$ cat src/rtl/uart_pkg.sv
// -----------------------------------------------------------------------------
// uart_pkg
// Shared definitions for the UART transmit scheduler slice:
//   state_t     - scheduler FSM encoding (IDLE/LOAD/WAIT_ACK/WAIT_DONE)
//   DATA_W_DEF  - default byte width driven to the tx engine
//   clog2()     - ceiling log2, used for index and counter widths
// No ports (package).
// -----------------------------------------------------------------------------
package uart_pkg;

    typedef enum logic [1:0] {
        ST_IDLE      = 2'd0,
        ST_LOAD      = 2'd1,
        ST_WAIT_ACK  = 2'd2,
        ST_WAIT_DONE = 2'd3
    } state_t;

    localparam int DATA_W_DEF = 8;

    // Ceiling log2 for elaboration-time widths; clog2(1) = 0.
    function automatic int clog2(input int value);
        int r;
        r = 0;
        for (int i = 0; i < 31; i++) begin
            if ((1 << i) < value) begin
                r = i + 1;
            end
        end
        return r;
    endfunction

endpackage

$ cat src/rtl/rr_arbiter.sv
// -----------------------------------------------------------------------------
// rr_arbiter
// Purely combinational round-robin pick: the winner is the first set bit of
// req at or after ptr, wrapping from NREQ-1 back to 0.
// Ports:
//   req    in   NREQ    request vector
//   ptr    in   IDX_W   index with highest priority this cycle (< NREQ)
//   grant  out  NREQ    one-hot winner (all zero when no request)
//   idx    out  IDX_W   binary index of the winner (0 when no request)
//   any    out  1       at least one request present
// -----------------------------------------------------------------------------
module rr_arbiter
    import uart_pkg::*;
#(
    parameter int NREQ  = 4,
    parameter int IDX_W = clog2(NREQ)
) (
    input  logic [NREQ-1:0]  req,
    input  logic [IDX_W-1:0] ptr,
    output logic [NREQ-1:0]  grant,
    output logic [IDX_W-1:0] idx,
    output logic             any
);

    int pos;

    always_comb begin
        grant = '0;
        idx   = '0;
        any   = 1'b0;
        pos   = 0;
        for (int k = 0; k < NREQ; k++) begin
            pos = int'(ptr) + k;
            if (pos >= NREQ) begin
                pos = pos - NREQ;
            end
            if (!any && req[pos]) begin
                any        = 1'b1;
                grant[pos] = 1'b1;
                idx        = IDX_W'(pos);
            end
        end
    end

endmodule

$ cat src/rtl/uart_tx_sched.sv
// -----------------------------------------------------------------------------
// uart_tx_sched
// Shares one UART byte transmitter among NREQ byte sources. Round-robin
// arbitration in IDLE (gated by cts and an idle engine), then a start/busy
// handshake with the tx engine: LOAD pulses tx_start, WAIT_ACK waits up to
// ACK_TO cycles for tx_busy to rise (else err_timeout and the byte is
// dropped), WAIT_DONE waits for tx_busy to fall.
//
// Handshake: a byte moves from requester i when req_valid[i] & req_ready[i]
// are both high on a rising clk edge. req_ready is combinational, at most one
// bit high, and only ever high in IDLE; a requester that drops req_valid
// before that edge is simply not granted.
//
// Optional feature macro: UART_PKT_LOCK_EN
//   defined   - a byte accepted with req_last=0 locks arbitration to its
//               requester until a req_last=1 byte is accepted or a timeout.
//   undefined - req_last is ignored; arbitration rotates every byte.
//
// Ports:
//   clk          in   1              rising-edge clock
//   rst          in   1              asynchronous active-high reset
//   req_valid    in   NREQ           requester i has a byte pending
//   req_data     in   NREQ*DATA_W    byte of requester i at [i*DATA_W +: DATA_W]
//   req_last     in   NREQ           byte ends a packet (lock feature only)
//   req_ready    out  NREQ           one-hot accept
//   cts          in   1              clear-to-send, sampled only in IDLE
//   tx_busy      in   1              tx engine shifting a byte
//   tx_start     out  1              one-cycle load pulse to the engine
//   tx_data      out  DATA_W         byte to transmit, held until next accept
//   grant_id     out  clog2(NREQ)    index of last accepted requester
//   sched_busy   out  1              scheduler not in IDLE
//   err_timeout  out  1              one-cycle pulse when tx_busy never rose
//   dbg_state    out  state_t        current FSM state
// -----------------------------------------------------------------------------
module uart_tx_sched
    import uart_pkg::*;
#(
    parameter int NREQ   = 4,
    parameter int DATA_W = DATA_W_DEF,
    parameter int ACK_TO = 16
) (
    input  logic                     clk,
    input  logic                     rst,
    input  logic [NREQ-1:0]          req_valid,
    input  logic [NREQ*DATA_W-1:0]   req_data,
    input  logic [NREQ-1:0]          req_last,
    output logic [NREQ-1:0]          req_ready,
    input  logic                     cts,
    input  logic                     tx_busy,
    output logic                     tx_start,
    output logic [DATA_W-1:0]        tx_data,
    output logic [clog2(NREQ)-1:0]   grant_id,
    output logic                     sched_busy,
    output logic                     err_timeout,
    output state_t                   dbg_state
);

    localparam int IDX_W = clog2(NREQ);
    localparam int CNT_W = clog2(ACK_TO) + 1;

    state_t           state;
    state_t           state_nx;
    logic [IDX_W-1:0] ptr;
    logic [CNT_W-1:0] ack_cnt;

    logic [NREQ-1:0]  arb_req;
    logic [NREQ-1:0]  arb_grant;
    logic [IDX_W-1:0] arb_idx;
    logic             arb_any;
    logic             can_accept;
    logic             transfer;

    // -------------------------------------------------------------------------
    // Arbitration request mask (packet lock)
    // -------------------------------------------------------------------------
`ifdef UART_PKT_LOCK_EN
    logic             lock_active;
    logic [IDX_W-1:0] lock_idx;

    always_ff @(posedge clk or posedge rst) begin
        if (rst) begin
            lock_active <= 1'b0;
            lock_idx    <= '0;
        end else if (err_timeout) begin
            lock_active <= 1'b0;
        end else if (transfer) begin
            lock_active <= !req_last[arb_idx];
            lock_idx    <= arb_idx;
        end
    end

    // While locked, only the owning requester is visible to the arbiter; an
    // idle owner therefore stalls the scheduler indefinitely.
    assign arb_req = lock_active ? (req_valid & (NREQ'(1) << lock_idx)) : req_valid;
`else
    logic unused_last;
    assign unused_last = ^req_last;
    assign arb_req     = req_valid;
`endif

    rr_arbiter #(
        .NREQ  (NREQ),
        .IDX_W (IDX_W)
    ) u_arb (
        .req   (arb_req),
        .ptr   (ptr),
        .grant (arb_grant),
        .idx   (arb_idx),
        .any   (arb_any)
    );

    // A new byte may only start from IDLE with the line clear and the engine idle.
    assign can_accept = (state == ST_IDLE) && cts && !tx_busy;
    assign transfer   = can_accept && arb_any;

    // -------------------------------------------------------------------------
    // FSM
    // -------------------------------------------------------------------------
    always_ff @(posedge clk or posedge rst) begin
        if (rst) begin
            state <= ST_IDLE;
        end else begin
            state <= state_nx;
        end
    end

    always_comb begin
        state_nx    = state;
        req_ready   = '0;
        tx_start    = 1'b0;
        err_timeout = 1'b0;
        case (state)
            ST_IDLE: begin
                if (can_accept) begin
                    req_ready = arb_grant;
                    if (arb_any) begin
                        state_nx = ST_LOAD;
                    end
                end
            end
            ST_LOAD: begin
                tx_start = 1'b1;
                state_nx = ST_WAIT_ACK;
            end
            ST_WAIT_ACK: begin
                if (tx_busy) begin
                    state_nx = ST_WAIT_DONE;
                end else if (ack_cnt == CNT_W'(ACK_TO - 1)) begin
                    // Byte is dropped, not retried; the pointer already moved on.
                    err_timeout = 1'b1;
                    state_nx    = ST_IDLE;
                end
            end
            ST_WAIT_DONE: begin
                if (!tx_busy) begin
                    state_nx = ST_IDLE;
                end
            end
            default: begin
                state_nx = ST_IDLE;
            end
        endcase
    end

    assign sched_busy = (state != ST_IDLE);
    assign dbg_state  = state;

    // -------------------------------------------------------------------------
    // Data latch, grant index, round-robin pointer, ack counter
    // -------------------------------------------------------------------------
    always_ff @(posedge clk or posedge rst) begin
        if (rst) begin
            tx_data  <= '0;
            grant_id <= '0;
            ptr      <= '0;
            ack_cnt  <= '0;
        end else begin
            if (transfer) begin
                tx_data  <= req_data[int'(arb_idx) * DATA_W +: DATA_W];
                grant_id <= arb_idx;
                ptr      <= (arb_idx == IDX_W'(NREQ - 1)) ? '0 : arb_idx + IDX_W'(1);
            end
            // Counter starts at zero on the first WAIT_ACK cycle, so the
            // timeout lands exactly ACK_TO cycles after the tx_start pulse.
            if (state == ST_LOAD) begin
                ack_cnt <= '0;
            end else if (state == ST_WAIT_ACK) begin
                ack_cnt <= ack_cnt + CNT_W'(1);
            end
        end
    end

endmodule

$ cat config.mk
export PLATFORM = ihp-sg13g2
export DESIGN_NAME = uart_tx_sched
export DESIGN_NICKNAME = d
export VERILOG_FILES = /design/src/rtl/uart_pkg.sv /design/src/rtl/rr_arbiter.sv /design/src/rtl/uart_tx_sched.sv
export SDC_FILE = /design/constraint.sdc
export NUM_CORES = 1
export LEC_CHECK = 0
export ABC_AREA = 1
export BUFFER_PORTS_ARGS = -buffer_cell sg13g2_buf_4
export CAP_MARGIN = 20
export CORE_UTILIZATION = 57
export CTS_BUF_LIST = sg13g2_buf_8
export DETAILED_ROUTE_END_ITERATION = 8
export PLACE_DENSITY = 0.95
export REMOVE_ABC_BUFFERS = 1
export SETUP_SLACK_MARGIN = 0.02
export SYNTH_ARGS = -nofsm -noshare
export SYNTH_HDL_FRONTEND = slang
export SYNTH_SLANG_ARGS = --single-unit
$ cat constraint.sdc
create_clock -name clk -period 3.2 [get_ports clk]
set_input_delay 0.32 -clock clk [delete_from_list [all_inputs] [get_ports clk]]
set_output_delay 0.32 -clock clk [all_outputs]
set_load 0.02 [all_outputs]
==> key figures, run 1 <==
Global routing
  – Pin count of the biggest net entering global routing: 9
  – Initial antenna violation count: 0
  – GRT Util Overall: under 10%
  – Vias in the first global route: between 1500 and 2000
  – Total congestion overflow: 0
  – First-pass GRT wire length: approximately 10000 um

CTS
  – Htree depth: 2
  – Clock tree buffer depth: 2
  – CTS tree: done
  – CTS Buf Count: 5
  – Clock latency on the worst-skew pair: about 140 ps
  – Sink Count: 19
  – CTS Root Buffer Type: buf_8
  – Post-CTS setup buffer count: 0
  – Clock Pin Slew Worst Setup and Hold Paths: approximately 20 ps
  – Resized cells post-CTS: 0
  – Post-CTS Hold Buffers: 0

Worst hold path
  – Min-delay worst type: reg -> reg

Floorplan
  – Row count: 18
  – Ports: 63
  – Starting Density: between 50% and 60%
  – Die width: around 110 um
  – N_taps: 0
  – Die H: 105 um
  – Core area: roughly 4800 um2
  – DIE AREA: 11100 um2

Critical path
  – Crit path max-delay family: simple AND/OR/NAND/NOR gates
  – Worst EP arrival: 2310 ps
  – Slowest CP cell: buf_1
  – CP Cell Sequence: buf_1 -> buf_1 -> nor2_1 -> inv_1 -> nand2_1 -> nor2_1 -> nor2_1 -> nand2_2 -> nand3_1 -> nand2_2 -> buf_1 -> buf_1 -> nand2_2 -> nand3_1 -> nand2_1 -> nand2_1 -> nand2_1
  – Max FO, Critical Path: 8
  – Critical Path RT: 3210 ps
  – Critical path class: reg -> reg
  – Startpoint type of the worst setup path: flop
  – Buffers & Inverters on Critical Path: 5
  – Crit-path max cell delay: 250 ps
  – Worst Setup End Kind: flop

Timing
  – Worst Skew: roughly 1.6 ps
  – Hold Vio Cnt, Final: 0
  – Fin crit period: approximately 2300 ps
  – Slew @ Worst Pin: 300 ps
  – Final Max Slew Viols: 0
  – RSZ-0062 raised after global routing: false
  – Max-fanout violation count: 0
  – Period Utilization, post-route: between 70% and 80%
  – Slew headroom: around 90%
  – Final setup vio count: 0
  – Setup TNS: 0 ps
  – Fmax: about 0.44 GHz

Synthesis
  – Synth cell count leaders: 54 x nand2_1, 42 x inv_1, 39 x nand3_1, 26 x nor2_1, 19 x dfrbpq_1
  – Top FF cell, synth: dfrbpq_1
  – Syn_area_per_cell: between 10 and 15 um2
  – Ranking of synthesized cells by area: dfrbpq_1 33%, nand2_1 14%, nand3_1 13%, inv_1 8.1%, nor2_1 6.7%
  – Synth warn: 1
  – Post-synth top area share: 32.9%
  – Synth Register Bits: 19
  – Synth cell types: 24
  – Post-Syn Area: around 2800 um2
  – Cell taking the most area after synthesis: dfrbpq_1
  – Cells after Synth: about 250
  – Post-synthesis sequential area ratio: between 30% and 40%
  – Top-count cell post-synth: nand2_1

Routing
  – Final ANT Viol Nets: 0
  – Post-DR vias/cell: ~5.3
  – DRT Pass-1 Iters: 4
  – DRC viols: 0
  – Drt initial violations: 53
  – Post-Route WL: just over 6000 um
  – Routed via count: 1661
  – Wire per inst: about 20 um

Cells and area
  – Final net count: 359
  – ANT cells: 0
  – Fraction of layout cells with a size suffix above 1: 26.4%
  – Fillcell total: 243
  – Area growth from synthesis to layout: 32.4%

Power
  – Pleak: slightly below 90 nW
  – PD cells: a little over 400 nW/um2
  – Pwr Total: around 1.5 mW
  – Max IR drop VDD: 16.3 mV

Outcome
  – Status: finished clean

Job
  – Max Cap Viol: 0

Placed design
  – GPL Wtd Cong: around 0.55
  – Port bufs: 58
  – DP HPWL: a little over 5000 um
==> layer usage <==
metal   share of wire, %  wire length (um)  track usage, %  up-vias
Metal1                 -                 -               -      913
Metal2                54              3290            21.4      704
Metal3                43              2660            12.3       44
Metal4               3.0               185           0.133        0
Metal5                 0                 0               0        -
==> power breakdown <==
part	total (mW)	switching, mW	internal (mW)
clock network	0.174	0.0583	0.116
logic	0.860	0.525	0.334
registers	0.507	0.0444	0.462
==> cell type report <==
type	count	area [um2]	area share (%)
clock buffer	5	118	3.15
clock inverter	1	5.44	0.145
inverter	45	254	6.79
multi-input combinational	173	1500	40.0
sequential	19	931	24.9
timing repair buffer	71	936	25.0
==> through the flow <==
step | setup slack [ps] | hold slack, ps | cells | utilization [%] | instance area (um2)
CTS | 930 | 297 | 314 | 78.5 | 3740
floorplan | 1150 | 271 | 237 | - | 2680
detailed placement | 943 | 289 | 308 | 75.9 | 3620
global placement | 1040 | 284 | 308 | 75.9 | 3620
global route | 692 | 312 | 314 | 78.5 | 3740
finish | 909 | 295 | 314 | 78.5 | 3740
==> kinds of logic after synthesis <==
| kind of cell | share of synthesized area, % |
|---|---|
| compound gates | 4.94 |
| xor+xnor | 1.03 |
| buf+inv | 14.1 |
| flops | 32.9 |
| simple gates | 47.0 |
==> worst min-delay path: stages, from the launching register on <==
cell and delay [ps]:
dfrbpq_1 180, nand2_1 40, nand2_1 40
==> placed cells by master (no fill, tap or decap) <==
cell type,n
nand4_1,2
o21ai_1,4
nand2b_1,8
buf_8,5
a21o_1,1
nand2_1,54
xor2_1,1
nor3_1,6
xnor2_1,1
buf_1,13
nor2_1,26
nor2_2,2
nand2b_2,4
nor2b_1,1
a21oi_1,10
inv_1,43
nand3_1,39
nand3b_1,3
inv_4,1
dfrbpq_1,19
inv_2,2
buf_4,58
nand2_2,11
==> path summary, 6_finish.rpt <==
kind                       startpoint      endpoint  slack (ps)  cells past startpoint
setup reg to reg               ptr[0]    tx_data[4]         910                     17
hold / removal             tx_data[2]    tx_data[2]         290                      2
setup / recovery               ptr[0]    tx_data[4]         910                     17
hold reg to reg            tx_data[2]    tx_data[2]         290                      2
min in group asynchronous         rst  dbg_state[0]         530                      2
max in group asynchronous         rst    tx_data[6]        2380                      3
==> sequential cells by signal, indices dropped and copies added, names as in the netlist <==
register,flops
ack_cnt,5
dbg_state,2
grant_id,2
ptr,2
tx_data,8
(Power assumes the default switching activity.)
==> run 2, diff against run 1 <==
--- a/config.mk
+++ b/config.mk
@@ -8,10 +8,10 @@
 export ABC_AREA = 1
 export BUFFER_PORTS_ARGS = -buffer_cell sg13g2_buf_4
 export CAP_MARGIN = 20
-export CORE_UTILIZATION = 57
+export CORE_UTILIZATION = 53
 export CTS_BUF_LIST = sg13g2_buf_8
 export DETAILED_ROUTE_END_ITERATION = 8
-export PLACE_DENSITY = 0.95
+export PLACE_DENSITY = 0.9
 export REMOVE_ABC_BUFFERS = 1
 export SETUP_SLACK_MARGIN = 0.02
 export SYNTH_ARGS = -nofsm -noshare
==> constraint.sdc (replaced) <==
create_clock -name clk -period 2.3 [get_ports clk]
set_input_delay 0.23 -clock clk [delete_from_list [all_inputs] [get_ports clk]]
set_output_delay 0.23 -clock clk [all_outputs]
set_load 0.02 [all_outputs]
==> run 2 against run 1 <==
Compared with the run above:
- routed wire length hardly changed
- via count down 0.18%
- clock power grew 40%
- non-clock buffer count unchanged
- sequential cell count stayed put
- die area grew 5.0%
- critical path type is now reg -> out
- largest cell class unchanged
- highest routed layer unchanged
==> key figures, run 2 (synthesis results as in run 1) <==
Outcome
  – Status: finished clean

Timing
  – Setup TNS: 0 ps
  – Final Max Slew Viols: 0
  – Worst Skew: 1.65 ps
  – Slew headroom: between 80 and 90%
  – Max-fanout violation count: 0
  – RSZ-0062 raised after global routing: false
  – Slew @ Worst Pin: around 300 ps
  – Final setup vio count: 0
  – Period Utilization, post-route: between 80% and 90%
  – Fin crit period: between 2000 and 2500 ps
  – Fmax: 0.485 GHz
  – Hold Vio Cnt, Final: 0

Power
  – Pleak: 99.1 nW
  – PD cells: approximately 570 nW/um2
  – Pwr Total: about 2.2 mW
  – Max IR drop VDD: 6.88 mV

Placed design
  – DP HPWL: around 5100 um
  – GPL Wtd Cong: between 0.5 and 0.6
  – Port bufs: between 50 and 60
  – Placed standard-cell area: roughly 3600 um2

Cells and area
  – ANT cells: 0
  – Area growth from synthesis to layout: 32.4%
  – Share of the core filled with cells: about 76%
  – Most frequent cells in the layout: 58 x buf_4, 54 x nand2_1, 43 x inv_1
  – Fin area: roughly 3700 um2
  – Final net count: 359
  – Fillcell total: between 200 and 300
  – Multi-input gate area: 1500 um2
  – Max reg flops: 8
  – Largest register by flop count: tx_data
  – Biggest registers after layout: tx_data x8, ack_cnt x5
  – Fraction of layout cells with a size suffix above 1: between 20% and 30%
  – Most common cell after layout, fill and taps aside: buf_4
  – Sequential Area: between 900 and 1000 um2

Floorplan
  – Core area: 4930 um2
  – Starting Density: a little under three fifths
  – Ports: 63
  – DIE AREA: 11700 um2
  – Row count: 18
  – Die width: around 110 um
  – N_taps: 0
  – Die H: 108 um

Critical path
  – Max FO, Critical Path: 8
  – Worst Setup End Kind: primary output
  – Startpoint type of the worst setup path: flop
  – Worst EP arrival: ~1800 ps
  – Critical path class: reg -> out
  – FF-to-FF End: tx_data[3]
  – Reg-to-reg slack, setup: about 400 ps
  – FF-to-FF path depth: 15
  – Critical Path RT: 2070 ps
  – Reg2Reg Launch Point: ptr[0]

Routing
  – Wire per inst: about 20 um
  – DR WL Metal3: around 2800 um
  – DRC viols: 0
  – Drt initial violations: 55
  – Metal2 WL: 3270 um
  – Routed via count: ~1700
  – Post-Route WL: just over 6000 um
  – DRT Pass-1 Iters: 4
  – Final ANT Viol Nets: 0
  – Post-DR vias/cell: 5.28
  – Metal4 WL: roughly 110 um

Job
  – Max Cap Viol: 0

Global routing
  – Pin count of the biggest net entering global routing: 9
  – Initial antenna violation count: 0
  – First-pass GRT wire length: approximately 10000 um
  – Vias in the first global route: between 1500 and 2000
  – Total congestion overflow: 0
  – GRT Util Overall: under 10%

Worst hold path
  – Hold path startpoint: ack_cnt[4]
  – Hold depth: 1
  – Hold Path Sink: ack_cnt[4]
  – Min-delay worst type: reg -> reg

CTS
  – Clock latency on the worst-skew pair: 140 ps
  – CTS Root Buffer Type: buf_8
  – CTS tree: done
  – Sink Count: 19
  – CTS Buf Count: 5
  – Post-CTS Hold Buffers: 0
  – Clock tree buffer depth: 2
  – Htree depth: 2
  – Clock Pin Slew Worst Setup and Hold Paths: about 20 ps
  – Resized cells post-CTS: 0
  – Post-CTS setup buffer count: 0
==> run 2: cell counts in the layout (fill, tap and decap cells not counted) <==
No cell type changed its count.
==> run 2: power by group <==
group | internal (mW) | total, mW | switching, mW
clock network | 0.161 | 0.243 | 0.0815
registers | 0.643 | 0.711 | 0.0677
logic | 0.468 | 1.20 | 0.729
==> run 2: metal layers <==
metal   track usage, %  part of all wire (%)  vias to the layer above
Metal1               -                     -                      913
Metal2            19.1                    53                      717
Metal3            12.2                    45                       28
Metal4               0                   1.9                        0
Metal5               0                     0                        -
==> run 2: cell type report <==
class                           instances  share of cell area [%]
Multi-Input combinational cell        173                    40.0
Timing Repair Buffer                   71                    25.0
Sequential cell                        19                    24.9
Inverter                               45                    6.79
Clock buffer                            5                    3.15
Clock inverter                          1                   0.145
==> run 2: worst max-delay path, cell delays in order, from the launching register on <==
cell and delay [ps]:
dfrbpq_1 270, buf_1 200, inv_4 60, nand2_1 40, nand2_1 90, nand2_2 60
nand2_2 70, o21ai_1 270, nand2_2 180, buf_1 170, nor3_1 130, buf_4 130
==> run 2: worst max path at each step <==
stage                 from      endpoint  slack, ps  depth (start not counted)
finish              ptr[0]  req_ready[3]        240                         11
global route        ptr[0]  req_ready[3]         70                         11
floorplan           ptr[0]  req_ready[3]        340                          8
CTS                 ptr[0]  req_ready[3]        230                         11
global placement    ptr[0]  req_ready[3]        420                         11
detailed placement  ptr[0]  req_ready[3]        380                         11
==> run 2: stage by stage <==
step	instances	setup WS (ps)	hold WS (ps)
after floorplan	237	343	271
after CTS	314	226	296
after detailed placement	308	385	290
final	314	238	293
after global placement	308	425	283
after global routing	314	71.1	318
